[src/rtl/seq_gen_pkg.sv]
// Shared types and constants for the 1011 serial generator and its match counter.
package seq_gen_pkg;

    typedef enum logic [1:0] {
        ST_IDLE  = 2'd0,
        ST_SHIFT = 2'd1,
        ST_GAP   = 2'd2
    } state_t;

    localparam int          PAT_W     = 4;
    localparam logic [3:0]  MATCH_PAT = 4'b1011;

endpackage

[src/rtl/seq_match_counter.sv]
// Watches a serial line for overlapping 1011 patterns; strobes and counts each one (saturating).
module seq_match_counter
    import seq_gen_pkg::*;
#(
    parameter int CNT_W = 16
) (
    input  logic             clk,
    input  logic             rstn,
    input  logic             serial,
    input  logic             clr,
    output logic             pulse,
    output logic [CNT_W-1:0] count
);

    logic [PAT_W-1:0] hist;
    logic [PAT_W-1:0] next_hist;
    logic             hit;

    assign next_hist = {hist[PAT_W-2:0], serial};
    assign hit       = (next_hist == MATCH_PAT);

    // Clear takes priority over the increment but leaves the history alone,
    // so a pattern straddling the clear is still seen.
    always_ff @(posedge clk or negedge rstn) begin
        if (!rstn) begin
            hist  <= '0;
            pulse <= 1'b0;
            count <= '0;
        end else begin
            hist  <= next_hist;
            pulse <= hit;
            if (clr) begin
                count <= '0;
            end else if (hit && (count != '1)) begin
                count <= count + 1'b1;
            end
        end
    end

endmodule

[src/rtl/seq_gen_1011.sv]
// Serialises parallel words MSB-first onto one line with optional zero gaps,
// and counts 1011 occurrences on that same line.
module seq_gen_1011
    import seq_gen_pkg::*;
#(
    parameter int DATA_W = 8,
    parameter int LEN_W  = $clog2(DATA_W + 1),
    parameter int GAP    = 2,
    parameter int CNT_W  = 16
) (
    input  logic              clk,
    input  logic              rstn,
    input  logic              in_valid,
    output logic              in_ready,
    input  logic [DATA_W-1:0] in_data,
    input  logic [LEN_W-1:0]  in_len,
    output logic              out,
    output logic              out_valid,
    output logic              busy,
    input  logic              clr_cnt,
    output logic [CNT_W-1:0]  match_cnt,
    output logic              match_pulse,
    output state_t            state_dbg
);

    localparam int GAP_W = (GAP > 1) ? $clog2(GAP) : 1;

    state_t             state;
    logic [DATA_W-1:0]  sr;
    logic [LEN_W-1:0]   bits_left;
    logic [GAP_W-1:0]   gap_cnt;

    logic [LEN_W-1:0]   len_eff;
    logic [LEN_W-1:0]   shamt;
    logic [DATA_W-1:0]  aligned;
    logic               last_bit;
    logic               load;

    // Left-align the word so the first bit to send always sits in the MSB.
    assign len_eff  = (in_len > LEN_W'(DATA_W)) ? LEN_W'(DATA_W) : in_len;
    assign shamt    = LEN_W'(DATA_W) - len_eff;
    assign aligned  = in_data << shamt;

    assign last_bit = (state == ST_SHIFT) && (bits_left == LEN_W'(1));
    assign in_ready = (state == ST_IDLE) || ((GAP == 0) && last_bit);
    assign busy     = (state != ST_IDLE);
    assign load     = in_valid && in_ready && (len_eff != '0);
    assign state_dbg = state;

    always_ff @(posedge clk or negedge rstn) begin
        if (!rstn) begin
            state     <= ST_IDLE;
            sr        <= '0;
            bits_left <= '0;
            gap_cnt   <= '0;
            out       <= 1'b0;
            out_valid <= 1'b0;
        end else if (load) begin
            state     <= ST_SHIFT;
            out       <= aligned[DATA_W-1];
            out_valid <= 1'b1;
            sr        <= aligned << 1;
            bits_left <= len_eff;
        end else begin
            case (state)
                ST_IDLE: begin
                    out       <= 1'b0;
                    out_valid <= 1'b0;
                end
                ST_SHIFT: begin
                    if (!last_bit) begin
                        out       <= sr[DATA_W-1];
                        sr        <= sr << 1;
                        bits_left <= bits_left - 1'b1;
                    end else begin
                        out       <= 1'b0;
                        out_valid <= 1'b0;
                        bits_left <= '0;
                        if (GAP > 0) begin
                            state   <= ST_GAP;
                            gap_cnt <= GAP_W'(GAP - 1);
                        end else begin
                            state <= ST_IDLE;
                        end
                    end
                end
                ST_GAP: begin
                    out       <= 1'b0;
                    out_valid <= 1'b0;
                    if (gap_cnt == '0) begin
                        state <= ST_IDLE;
                    end else begin
                        gap_cnt <= gap_cnt - 1'b1;
                    end
                end
                default: begin
                    state     <= ST_IDLE;
                    out       <= 1'b0;
                    out_valid <= 1'b0;
                end
            endcase
        end
    end

    seq_match_counter #(
        .CNT_W (CNT_W)
    ) u_match (
        .clk    (clk),
        .rstn   (rstn),
        .serial (out),
        .clr    (clr_cnt),
        .pulse  (match_pulse),
        .count  (match_cnt)
    );

endmodule
[config.mk]
export PLATFORM = asap7
export DESIGN_NAME = seq_gen_1011
export DESIGN_NICKNAME = d
export VERILOG_FILES = /design/src/rtl/seq_gen_pkg.sv /design/src/rtl/seq_match_counter.sv /design/src/rtl/seq_gen_1011.sv
export SDC_FILE = /design/constraint.sdc
export NUM_CORES = 1
export LEC_CHECK = 0
export BUFFER_PORTS_ARGS = -buffer_cell BUFx4_ASAP7_75t_R
export CORE_AREA = 2 2 10.6 11.7
export CORNER = TC
export DETAILED_ROUTE_END_ITERATION = 10
export DIE_AREA = 0 0 12.6 13.7
export GPL_TIMING_DRIVEN = 0
export SYNTH_ARGS = -nofsm -noshare
export SYNTH_HDL_FRONTEND = slang
export SYNTH_SLANG_ARGS = --single-unit
[constraint.sdc]
# times in ps, capacitances in fF
create_clock -name clk -period 520 [get_ports clk]
set_input_delay 104 -clock clk [delete_from_list [all_inputs] [get_ports clk]]
set_output_delay 104 -clock clk [all_outputs]
set_load 2 [all_outputs]
### After elaboration in Yosys (flattened, before gate mapping)

Cells that the tools add are included.
Widths: inputs -> output; s select.

| cells by class | value |
|---|---|
| bitwise operators | 1 |
| $lt $le $gt $ge | 1 |
| shifts and indexed selects | 1 |
| mux-type cells | 22 |
| add/sub/neg operators | 4 |
| reductions and logical operators | 13 |
| equality and inequality tests | 10 |

Operators with widths:

| operator | count |
|---|---|
| $mux 16 | 2 |
| $mux 8 | 3 |
| $add 16x1->16 const B | 1 |
| $mux 4 | 4 |
| $ne 16x16->1 const B | 1 |
| $mux 1 | 8 |
| $reduce_bool 2->1 | 4 |
| $shl 8x4->8 | 1 |
| $mux 2 | 3 |
| $ne 3x3->1 const B | 2 |
| $pmux 2 s3 | 1 |
| $reduce_and 3->1 | 2 |
| $eq 4x1->1 const B | 1 |
| $eq 4x4->1 const B | 1 |
| $gt 4x4->1 const B | 1 |
| $logic_and 1x1->1 | 4 |
| $ne 2x1->1 const B | 2 |
| $reduce_bool 4->1 | 1 |
| $sub 4x1->4 const B | 1 |
| $sub 4x4->4 const A | 1 |
| $eq 2x1->1 const B | 1 |
| $eq 2x2->1 const B | 1 |
| $logic_not 2->1 | 1 |
| $ne 2x2->1 const B | 1 |
| other kinds (4) | 4 |

| storage, ports and cells | value |
|---|---|
| output and inout bits | 23 |
| input bits | 16 |
| register bits after elaboration | 37 |

### Depth between registers and ports, before layout

Gate-level depths: netlist of the first run.

| logic depth | value |
|---|---|
| depth in word-level cells | 6 |
| gate-level depth with buffers | 7 |

### By module

Synthesis of the first run repeated with hierarchy kept, for this count alone.

| second synthesis, totals | value |
|---|---|
| cell total of the unflattened synthesis | 235 |
| area total of the unflattened synthesis | 31.945 um^2 |

By module, submodules not included:

| module | times used | seq. area each (um^2) | cells an instance | area each (um^2) |
|---|---|---|---|---|
| seq_gen_1011 | 1 | 6.065 | 132 | 17.277 |
| seq_match_counter | 1 | 7.582 | 103 | 14.667 |

### Worst setup path after synthesis of the first run

OpenSTA, ideal clock, no wires.

| timing | value |
|---|---|
| kind | input -> register |
| from | input in_len[3] |
| to | register sr[5] |
| buffers on the path | 2 |
| arrival time | 288.4 ps |
| path slack | 210.8 ps |
| setup time | 20.8 ps |
| required time | 499.2 ps |
| cell stages on the path | 7 |
| path through | BUFx2 INVx1 BUFx2 AND3x1 NOR3x1 AOI211x1 OA222x2 |

| on the way | value |
|---|---|
| longest elaborated chain between the ends | 6 |
| elaborated cells between the ends (all ways) | 10 |

RTL lines:

| what | RTL line | RTL |
|---|---|---|
| start, declared | seq_gen_1011.sv:16 | `input logic [LEN_W-1:0] in_len,` |
| $gt 4x4->1 | seq_gen_1011.sv:40 | `assign len_eff = (in_len > LEN_W'(DATA_W)) ? LEN_W'(DATA_W) : in_len;` |
| $mux 4 * | seq_gen_1011.sv:40 |  |
| branches (longest 4 deep; another with $sub 4x4->4) | -- |  |
| end signal, assigned | seq_gen_1011.sv:62 | `sr <= aligned << 1;` |
| end signal, assigned | seq_gen_1011.sv:73 | `sr <= sr << 1;` |
| end, declared | seq_gen_1011.sv:29 | `logic [DATA_W-1:0] sr;` |

Every way passes the cells marked *.
A chain may end at the register's enable or synchronous reset.

### Worst setup path in the final report of the first run

| timing | value |
|---|---|
| from | register u_match.count[1] |
| to | register u_match.count[15] |

| on the way | value |
|---|---|
| longest elaborated chain between the ends | 3 |
| elaborated cells between the ends (all ways) | 6 |

RTL lines:

| what | RTL line | RTL |
|---|---|---|
| start, declared | seq_match_counter.sv:12 | `output logic [CNT_W-1:0] count` |
| start signal, assigned | seq_match_counter.sv:35 | `count <= count + 1'b1;` |
| $add 16x1->16 or $ne 16x16->1 (tied branches) | seq_match_counter.sv:35, seq_match_counter.sv:34 |  |
| $mux 16 or $logic_and 1x1->1 (tied branches) | seq_match_counter.sv:34 | `end else if (hit && (count != '1)) begin` |
| $mux 16 or $reduce_bool 2->1 (tied branches) | -- |  |

Several ways; a longest one is shown, not always the timed one. The select of a mux whose other input is x is not followed.

==> summary.md, run 1 <==
| Metric | Value |
|---|---|
| Pin count of the biggest net entering global routing | `37` |
| Area grow syn2layout | `25.8%` |
| Final GP Congestion | `0.527` |
| Final Skew | `6.17 ps` |
| CP max FO | `7` |
| Non-filler cells, final | `383` |
| Hold path cells | `1` |
| Max VDD drop | `1880 uV` |
| IO Port Bufs | `38` |
| Fin area | `39.9 um2` |
| Slew HR | `0.716` |
| Final setup vio count | `0` |
| Register area share after synthesis | `0.430` |
| Syn Area/Cell | `0.137 um2` |
| Hold Crit Class | `flop to flop` |
| Post-CTS Hold Buffers | `0` |
| WP data arrival | `351 ps` |
| Required time of the worst setup path | `557 ps` |
| Pwr/cell area | `7600 nW/um2` |
| Die width | `12.6 um` |
| Layout cell share with drive strength beyond 1 | `0.310` |
| Wire per inst | `1.59 um` |
| Top cells by count, synth | `INVx1, DFFASRHQNx1, AND3x1` |
| CTS Sinks | `36` |
| First-pass GRT wire length | `1.04 mm` |
| Hold wc startpoint | `u_match.hist[1]` |
| Post-CTS Setup Bufs | `0` |
| Nets | `328` |
| Placed cell count | `375` |
| Placed Area | `39.2 um2` |
| Initial core utilization | `0.394` |
| # IOs | `39` |
| GRT Residual Overflow | `0` |
| RSZ-0062 raised after global routing | `false` |
| Tot Pwr | `0.303 mW` |
| Post-DP HPWL | `487 um` |
| Die area | `173 um2` |
| Post-Route WL | `608 um` |
| Fin. max-slew vios | `0` |
| Area share of the largest cell type after synthesis | `0.430` |
| DR vias/cell | `6.13` |
| Post-synth cell types | `34` |
| DRC | `0` |
| CTS tree | `done` |
| Least-Margin Pin Slew | `90.8 ps` |
| RR Endpoint | `u_match.count[15]` |
| Max_cap viols | `0` |
| Synth warnings | `1` |
| Status | `finished clean` |
| Top FF cell, synth | `DFFASRHQNx1` |
| CTS H-tree lvls | `2` |
| Period utilization | `0.603` |
| Hold EP | `u_match.hist[2]` |
| Critical path type | `flop to flop` |
| R2R setup slack | `207 ps` |
| FF-to-FF Start | `u_match.count[1]` |
| First DRT Iteration DRCs | `92` |
| Crit start category | `flop` |
| Reg clk slew, reported paths | `37 ps` |
| Ranking of synthesized cells by area | `DFFASRHQNx1, INVx1, AND3x1, OA21x2, NAND2x1` |
| Clock Tree Buf Depth | `2` |
| Pre-Repair DR Iteration Count | `4` |
| CTS buffer count | `5` |
| Clock Latency Late Sink | `53 ps` |
| Most common cell in the synthesized netlist | `INVx1` |
| Final Hold Violating Endpoints | `0` |
| Post-synth top area cell | `DFFASRHQNx1` |
| F_max | `3190 MHz` |
| Vias after detailed routing | `2348` |
| Post-route ant nets | `0` |
| Final critical-path required period | `313 ps` |
| GRT Util Overall | `0.0439` |
| Root buf cell | `BUFx2` |
| Setup Total Neg Slack | `0 ps` |
| PostCTS Resize Cnt | `0` |
| Final core occ | `0.495` |
| Die Height | `13.7 um` |
| Cell area after synthesis | `31.8 um2` |
| Cell Rows | `35` |
| Synth Instances | `232` |
| Critical path capture point type | `flop` |
| Antenna diodes | `0` |
| Post-synth ARST share | `1.00` |
| Synth Register Bits | `36` |
| Core ar. | `80.6 um2` |
| R2R cell count | `5` |
| Vias in the first global route | `2251` |
| Leakage | `28.9 nW` |
metal layers:
metal	part of all wire	vias to the layer above	global-route usage	wire, um
M4	0.066	20	0.0126	40
M6	0	0	0	0
M2	0.38	1303	0.0920	233
M5	0.026	0	0.0136	16
M3	0.52	98	0.0937	317
M7	0	-	0	0
M1	-	927	-	-
cells by family (layout without fill, tap and decap cells):
logic type | count (synthesis) | in the layout | share of synthesized area
and+or+nand+nor | 88 | 88 | 0.262
AOI/OAI and AO/OA | 54 | 54 | 0.198
buffers and inverters | 46 | 92 | 0.0725
DFF | 36 | 36 | 0.430
xor gates and xnor gates | 7 | 7 | 0.0363
other | 1 | 36 | 0.00138
sequential cells by signal (all words and copies together), names as in the netlist:
name and flops:
u_match.count 16, out 1, bits_left 4, u_match.pulse 1
state_dbg 2, sr 7, u_match.hist 3, out_valid 1
gap_cnt 1
power by group:
| part | leakage, nW | switching, mW | internal (mW) | total, mW |
|---|---|---|---|---|
| Clock | 0.827 | 0.0288 | 0.0196 | 0.0484 |
| Sequential | 5.61 | 0.0188 | 0.0936 | 0.112 |
| Combinational | 22.5 | 0.0676 | 0.0750 | 0.143 |
| Total | 28.9 | 0.115 | 0.188 | 0.303 |
stage by stage:
stage	hold WS, ps	worst slack [ps]
4_1_cts	52.4	206
2_1_floorplan	51.8	211
3_3_place_gp	53.8	164
6_report	52.0	207
5_1_grt	53.5	198
3_5_place_dp	54.4	165
cell type report:
cell class	count	area (um2)
Buffer	7	0.583
Clock buffer	6	0.569
Clock inverter	2	0.160
Fill cell	482	40.7
Inverter	39	1.72
Multi-Input combinational cell	149	15.8
Sequential cell	36	13.6
Tap cell	70	2.04
Tie cell	36	1.57
Timing Repair Buffer	38	3.88
worst max path at each step:
stage	start	endpoint
floorplan	in_len[3]	sr[5]
global placement	in_len[3]	sr[5]
detailed placement	in_len[3]	sr[6]
CTS	u_match.count[5]	u_match.count[15]
global route	state_dbg[1]	sr[5]
finish	u_match.count[1]	u_match.count[15]
worst max-delay path, cell delays in order (launching register included):
cell	delay (ps)
DFFASRHQNx1	86
OR4x1	48
OR5x1	68
OR4x1	56
OAI21x1	16
AND2x2	22
cells in the final DEF (no fill, tap or decap), drive strengths merged, types with 7 or more instances in the layout:
master / n
OR4: 11
DFFASRHQN: 36
OR3: 13
INV: 41
OA21: 14
AND3: 18
AO32: 7
TIEHI: 36
AND2: 12
AO21: 10
BUF: 51
NAND2: 14
Power figures use the tool's default switching activity.
==> inputs of run 2 (changes only) <==
ABC_AREA = 1   (was not set)
CORE_AREA = 2 2 11 12.1   (was 2 2 10.6 11.7)
DIE_AREA = 0 0 13 14.1   (was 0 0 12.6 13.7)
clock period = 290 ps   (was 520 ps; I/O delays follow)
==> summary.md, run 2 <==
| Metric | Value |
|---|---|
| Status | `finished clean` |
| Leakage | `31.5 nW` |
| Critical path's slowest cell | `DFFASRHQNx1` |
| CTS Sinks | `36` |
| Final setup vio count | `0` |
| Clock Latency Late Sink | `55 ps` |
| Nets | `380` |
| Die width | `13 um` |
| Pre-Repair DR Iteration Count | `4` |
| Final GP Congestion | `0.533` |
| Reg clk slew, reported paths | `37 ps` |
| Least-Margin Pin Slew | `89.4 ps` |
| Critical path type | `flop to flop` |
| Most frequent CP cell | `INVx2` |
| WP data arrival | `312 ps` |
| Commonest cells after routing, fill and taps aside | `INVx1, NAND2x1, BUFx4` |
| CP bufs+invs | `4` |
| Die area | `183 um2` |
| Final Skew | `6.29 ps` |
| Wire per inst | `1.53 um` |
| Max FFs per register | `16` |
| Pin count of the biggest net entering global routing | `37` |
| Critical path capture point type | `flop` |
| Top FF cell, synth | `DFFASRHQNx1` |
| # IOs | `39` |
| Fin area | `43.9 um2` |
| RSZ-0062 raised after global routing | `false` |
| Layout cell share with drive strength beyond 1 | `0.258` |
| GRT Util Overall | `0.0462` |
| CTS tree | `done` |
| Most common cell in the synthesized netlist | `INVx1` |
| Synth Register Bits | `36` |
| Fin. max-slew vios | `0` |
| Post-DP HPWL | `541 um` |
| Root buf cell | `BUFx2` |
| Area share of the largest cell type after synthesis | `0.394` |
| Worst path max stage delay | `79 ps` |
| Max_cap viols | `0` |
| Post-synth cell types | `29` |
| Core ar. | `86.6 um2` |
| First DRT Iteration DRCs | `49` |
| Antenna diodes | `0` |
| Commonest non-fill, non-tap cell in the layout | `INVx1` |
| Vias after detailed routing | `2412` |
| Post-CTS Hold Buffers | `0` |
| Initial core utilization | `0.400` |
| Post-Route WL | `670 um` |
| Final Hold Violating Endpoints | `0` |
| Top cells by count, synth | `INVx1, NAND2x1, NOR2x1` |
| Area grow syn2layout | `26.8%` |
| Post-synth top area cell | `DFFASRHQNx1` |
| CP max FO | `9` |
| Post-route ant nets | `0` |
| Period utilization | `0.954` |
| Post-synth ARST share | `1.00` |
| Pwr/cell area | `12900 nW/um2` |
| Crit start category | `flop` |
| Final critical-path required period | `277 ps` |
| Placed Area | `42.2 um2` |
| Syn Area/Cell | `0.126 um2` |
| Clock Tree Buf Depth | `2` |
| First-pass GRT wire length | `1.11 mm` |
| Synth Instances | `275` |
| Required time of the worst setup path | `325 ps` |
| CTS buffer count | `5` |
| Cell family with most CP delay | `buffers and inverters` |
| Slew HR | `0.721` |
| Register area share after synthesis | `0.394` |
| CTS H-tree lvls | `2` |
| DR vias/cell | `5.52` |
| Final core occ | `0.507` |
| F_max | `3620 MHz` |
| Cell Rows | `36` |
| GRT Residual Overflow | `0` |
| Biggest regs | `u_match.count (16), sr (7), bits_left (4)` |
| Max VDD drop | `3520 uV` |
| Cell area after synthesis | `34.7 um2` |
| DRC | `0` |
| Ranking of synthesized cells by area | `DFFASRHQNx1, NAND2x1, NOR2x1, AOI21x1, INVx1` |
| Vias in the first global route | `2345` |
| Synth warnings | `1` |
| Register name with the most flops | `u_match.count` |
| Hold Crit Class | `input pin to asynchronous set/reset pin` |
| Worst-path cell chain | `INVx2 > NOR2x2 > OA21x2 > BUFx2 > INVx2 > NAND2x2 > BUFx3 > OAI22x1` |
| IO Port Bufs | `38` |
| Die Height | `14.1 um` |
[run 2: area by class of cell]
cell class | instances | area (um2)
fill | 515 | 42.7
timing repair buffer | 47 | 4.72
multi-input combinational | 183 | 18.4
clock buffer | 6 | 0.569
tap | 72 | 2.10
tie | 36 | 1.57
inverter | 49 | 2.30
clock inverter | 2 | 0.160
buffer | 6 | 0.452
sequential | 36 | 13.6
[run 2: worst register-to-register path, stage delays in order, from the launching register on]
cell	delay (ps)
DFFASRHQNx1	79
INVx2	25
NOR2x2	21
OA21x2	23
BUFx2	32
INVx2	22
NAND2x2	19
BUFx3	26
OAI22x1	12
[run 2: stage by stage]
| step | power, mW | setup TNS, ps | cells | setup WS (ps) | hold WS [ps] |
|---|---|---|---|---|---|
| finish | 0.567 | 0 | 437 | 13.4 | 12.4 |
| floorplan | 0.412 | 0 | 310 | 6.31 | 36.8 |
| CTS | 0.569 | 0 | 436 | 6.30 | 12.4 |
| detailed placement | 0.470 | -480 | 420 | -38.8 | 56.0 |
| global route | 0.594 | 0 | 437 | 0.869 | 10.3 |
| global placement | 0.468 | -450 | 420 | -38.0 | 55.3 |
[run 2: logic make-up (layout without fill, tap and decap cells)]
logic type      count (synthesis)  in the layout  synth area share
buf+inv                        55            110            0.0791
xor+xnor                        3              3            0.0139
simple gates                  107            107             0.281
flops                          36             36             0.394
other cells                     1             36           0.00126
compound gates                 73             73             0.231
[run 2: timing repair]
action | 4_1_cts | 5_1_grt
pin swaps | 3 | 0
hold endpoints to repair | 0 | 0
gates resized for setup | 2 | 2
setup buffers | 8 | 2
setup endpoints to repair | 17 | 10
[run 2: worst paths after layout]
check / start / endpoint / slack [ps] / depth (start not counted)
max in group asynchronous: rstn / bits_left[1] / 246 / 1
min reg2reg: out / u_match.hist[0] / 50 / 1
max reg2reg: state_dbg[1] / sr[1] / 13 / 8
min in group clk: clr_cnt / u_match.count[1] / 30 / 3
min: rstn / u_match.count[4] / 12 / 1
max: state_dbg[1] / sr[1] / 13 / 8
[run 2: per-layer routing]
| metal | share of wire | up-vias | wire length [um] | global-route usage |
|---|---|---|---|---|
| M2 | 0.39 | 1303 | 259 | 0.0952 |
| M1 | - | 1013 | - | - |
| M7 | 0 | - | 0 | 0 |
| M5 | 0.027 | 0 | 18 | 0.0143 |
| M6 | 0 | 0 | 0 | 0 |
| M4 | 0.070 | 22 | 47 | 0.0171 |
| M3 | 0.52 | 74 | 346 | 0.0973 |
[run 2: power by group]
part	switching [mW]	internal [mW]	leakage, nW
Combinational	0.158	0.130	25.1
Sequential	0.0240	0.167	5.59
Clock	0.0532	0.0351	0.827
==> inputs of run 3 (changes only) <==
ABC_AREA = not set   (was 1)
CORE_AREA = 2 2 9.4 10.3   (was 2 2 11 12.1)
DIE_AREA = 0 0 11.4 12.3   (was 0 0 13 14.1)
PLACE_DENSITY = 0.77   (was not set)
==> summary.md, run 3 (synthesized netlist as in run 1, its figures left out) <==
| Metric | Value |
|---|---|
| Max VDD drop | `3660 uV` |
| Leakage | `31.7 nW` |
| M3 routed WL | `317 um` |
| Max FFs per register | `16` |
| Tot Pwr | `0.565 mW` |
| Final GP Congestion | `0.575` |
| Clock Latency Late Sink | `52 ps` |
| Slew HR | `0.731` |
| GRT Util Overall | `0.0524` |
| Combinational power share | `0.488` |
| CTS Sinks | `36` |
| Pint | `0.355 mW` |
| Register name with the most flops | `u_match.count` |
| Final setup vio count | `3` |
| Post-DP HPWL | `479 um` |
| CP max FO | `7` |
| Fraction of power consumed by sequential logic | `0.352` |
| Initial core utilization | `0.534` |
| Final Hold Violating Endpoints | `0` |
| FF-to-FF Start | `u_match.count[0]` |
| Commonest non-fill, non-tap cell in the layout | `BUFx4` |
| Crit start category | `flop` |
| Wire per inst | `1.58 um` |
| Vias after detailed routing | `2433` |
| Post-Route WL | `614 um` |
| Required time of the worst setup path | `326 ps` |
| Clock Tree Buf Depth | `2` |
| Pin count of the biggest net entering global routing | `37` |
| Post-route ant nets | `0` |
| Antenna diodes | `0` |
| F_max | `3350 MHz` |
| Layout cell share with drive strength beyond 1 | `0.351` |
| RSZ-0062 raised after global routing | `true` |
| RR Endpoint | `u_match.count[15]` |
| Nets | `343` |
| Least-Margin Pin Slew | `86.0 ps` |
| Vias in the first global route | `2183` |
| Fin. max-slew vios | `0` |
| Period utilization | `1.03` |
| Failing checks | `negative setup slack` |
| Final core occ | `0.690` |
| Cell Rows | `30` |
| First DRT Iteration DRCs | `99` |
| DRC | `0` |
| Final WS setup | `-8.25 ps` |
| Clock Power Share | `0.160` |
| Reg clk slew, reported paths | `34 ps` |
| GRT Residual Overflow | `0` |
| # IOs | `39` |
| DR vias/cell | `6.27` |
| Hold Crit Class | `input pin to asynchronous set/reset pin` |
| Switch share | `0.371` |
| Critical path type | `flop to flop` |
| R2R setup slack | `-8 ps` |
| Final critical-path required period | `298 ps` |
| Core ar. | `59.5 um2` |
| Die Height | `12.3 um` |
| Commonest cells after routing, fill and taps aside | `BUFx4, INVx1, DFFASRHQNx1, TIEHIx1, AND3x1` |
| Critical path capture point type | `flop` |
| First-pass GRT wire length | `1.01 mm` |
| CTS H-tree lvls | `2` |
| Pre-Repair DR Iteration Count | `3` |
| Max_cap viols | `0` |
| Root buf cell | `BUFx2` |
| WP data arrival | `334 ps` |
| Net Switching | `0.209 mW` |
| Status | `finished with violations` |
| Die width | `11.4 um` |
| R2R cell count | `5` |
| Biggest regs | `u_match.count (16), sr (7), bits_left (4)` |
| M2 WL | `230 um` |
| CTS tree | `done` |
| Pwr/cell area | `13800 nW/um2` |
| Die area | `140 um2` |
| CTS buffer count | `5` |
| Area grow syn2layout | `29.2%` |
| Final Skew | `4.32 ps` |
| Setup Total Neg Slack | `-15.5 ps` |
| IO Port Bufs | `38` |
| Routed wire length on M4 | `45 um` |
## run 3: cell count changes in the layout (fill, tap and decap cells not counted), moves of 9 or more
cell | previous run | this run
OR4x1 | 1 | 11
NAND2x1 | 40 | 14
OR3x1 | 2 | 13
AOI21x1 | 23 | 2
AND3x1 | 8 | 17
NOR2x1 | 36 | 5
AO21x1 | 20 | 10
## run 3: routing by layer
| metal | track usage | part of all wire |
|---|---|---|
| M3 | 0.112 | 0.52 |
| M2 | 0.110 | 0.37 |
| M6 | 0 | 0 |
| M7 | 0 | 0 |
| M4 | 0.0131 | 0.073 |
| M5 | 0.0178 | 0.034 |
## run 3: worst max-delay path by stage
stage | start | end | slack, ps | cells past startpoint
floorplan | u_match.count[4] | u_match.count[14] | 0.7 | 6
global route | u_match.count[0] | u_match.count[15] | -15 | 5
CTS | u_match.count[4] | u_match.count[15] | -15 | 6
detailed placement | in_len[3] | sr[5] | -18 | 8
finish | u_match.count[0] | u_match.count[15] | -8 | 5
global placement | in_len[3] | sr[5] | -18 | 8
## run 3: through the flow
stage,setup slack (ps),hold slack [ps],cells,cell area (um2)
detailed placement,-18.3,53.8,365,38.9
CTS,-14.6,14.4,381,40.4
global route,-14.9,11.0,388,41.0
global placement,-17.6,53.8,365,38.9
floorplan,0.698,36.8,267,33.3
finish,-8.25,12.3,388,41.0
## run 3: worst max-delay path, cell delays in order (launching register included)
cell and delay (ps):
DFFASRHQNx1 73, OR4x1 45, OR5x1 68, OR4x1 56
OAI21x1 16, AND2x2 23
## run 3: power groups by stage
| stage | combinational, mW | clock, mW | sequential, mW |
|---|---|---|---|
| after floorplan | 0.207 | 0 | 0.200 |
| after global placement | 0.255 | 0 | 0.205 |
| after detailed placement | 0.258 | 0 | 0.206 |
| after CTS | 0.269 | 0.0917 | 0.199 |
| after global routing | 0.289 | 0.0959 | 0.202 |
| final | 0.275 | 0.0905 | 0.199 |
## run 3: final cells by class
class                      count  area, um2
sequential                    36       13.6
buffer                         6      0.437
multi-input combinational    149       15.8
inverter                      39       1.74
clock buffer                   7      0.714
clock inverter                 1     0.0729
timing repair buffer          54       5.28
tie                           36       1.57
tap                           60       1.75
fill                         348       18.4
## run 3: repair_timing
action | in CTS | in global routing
setup buffers | 8 | 8
setup endpoints to repair | 11 | 13
hold buffers | 0 | 0
endpoints found under the hold margin | 0 | 0
resized for setup | 1 | 2
pin swaps | 3 | 9
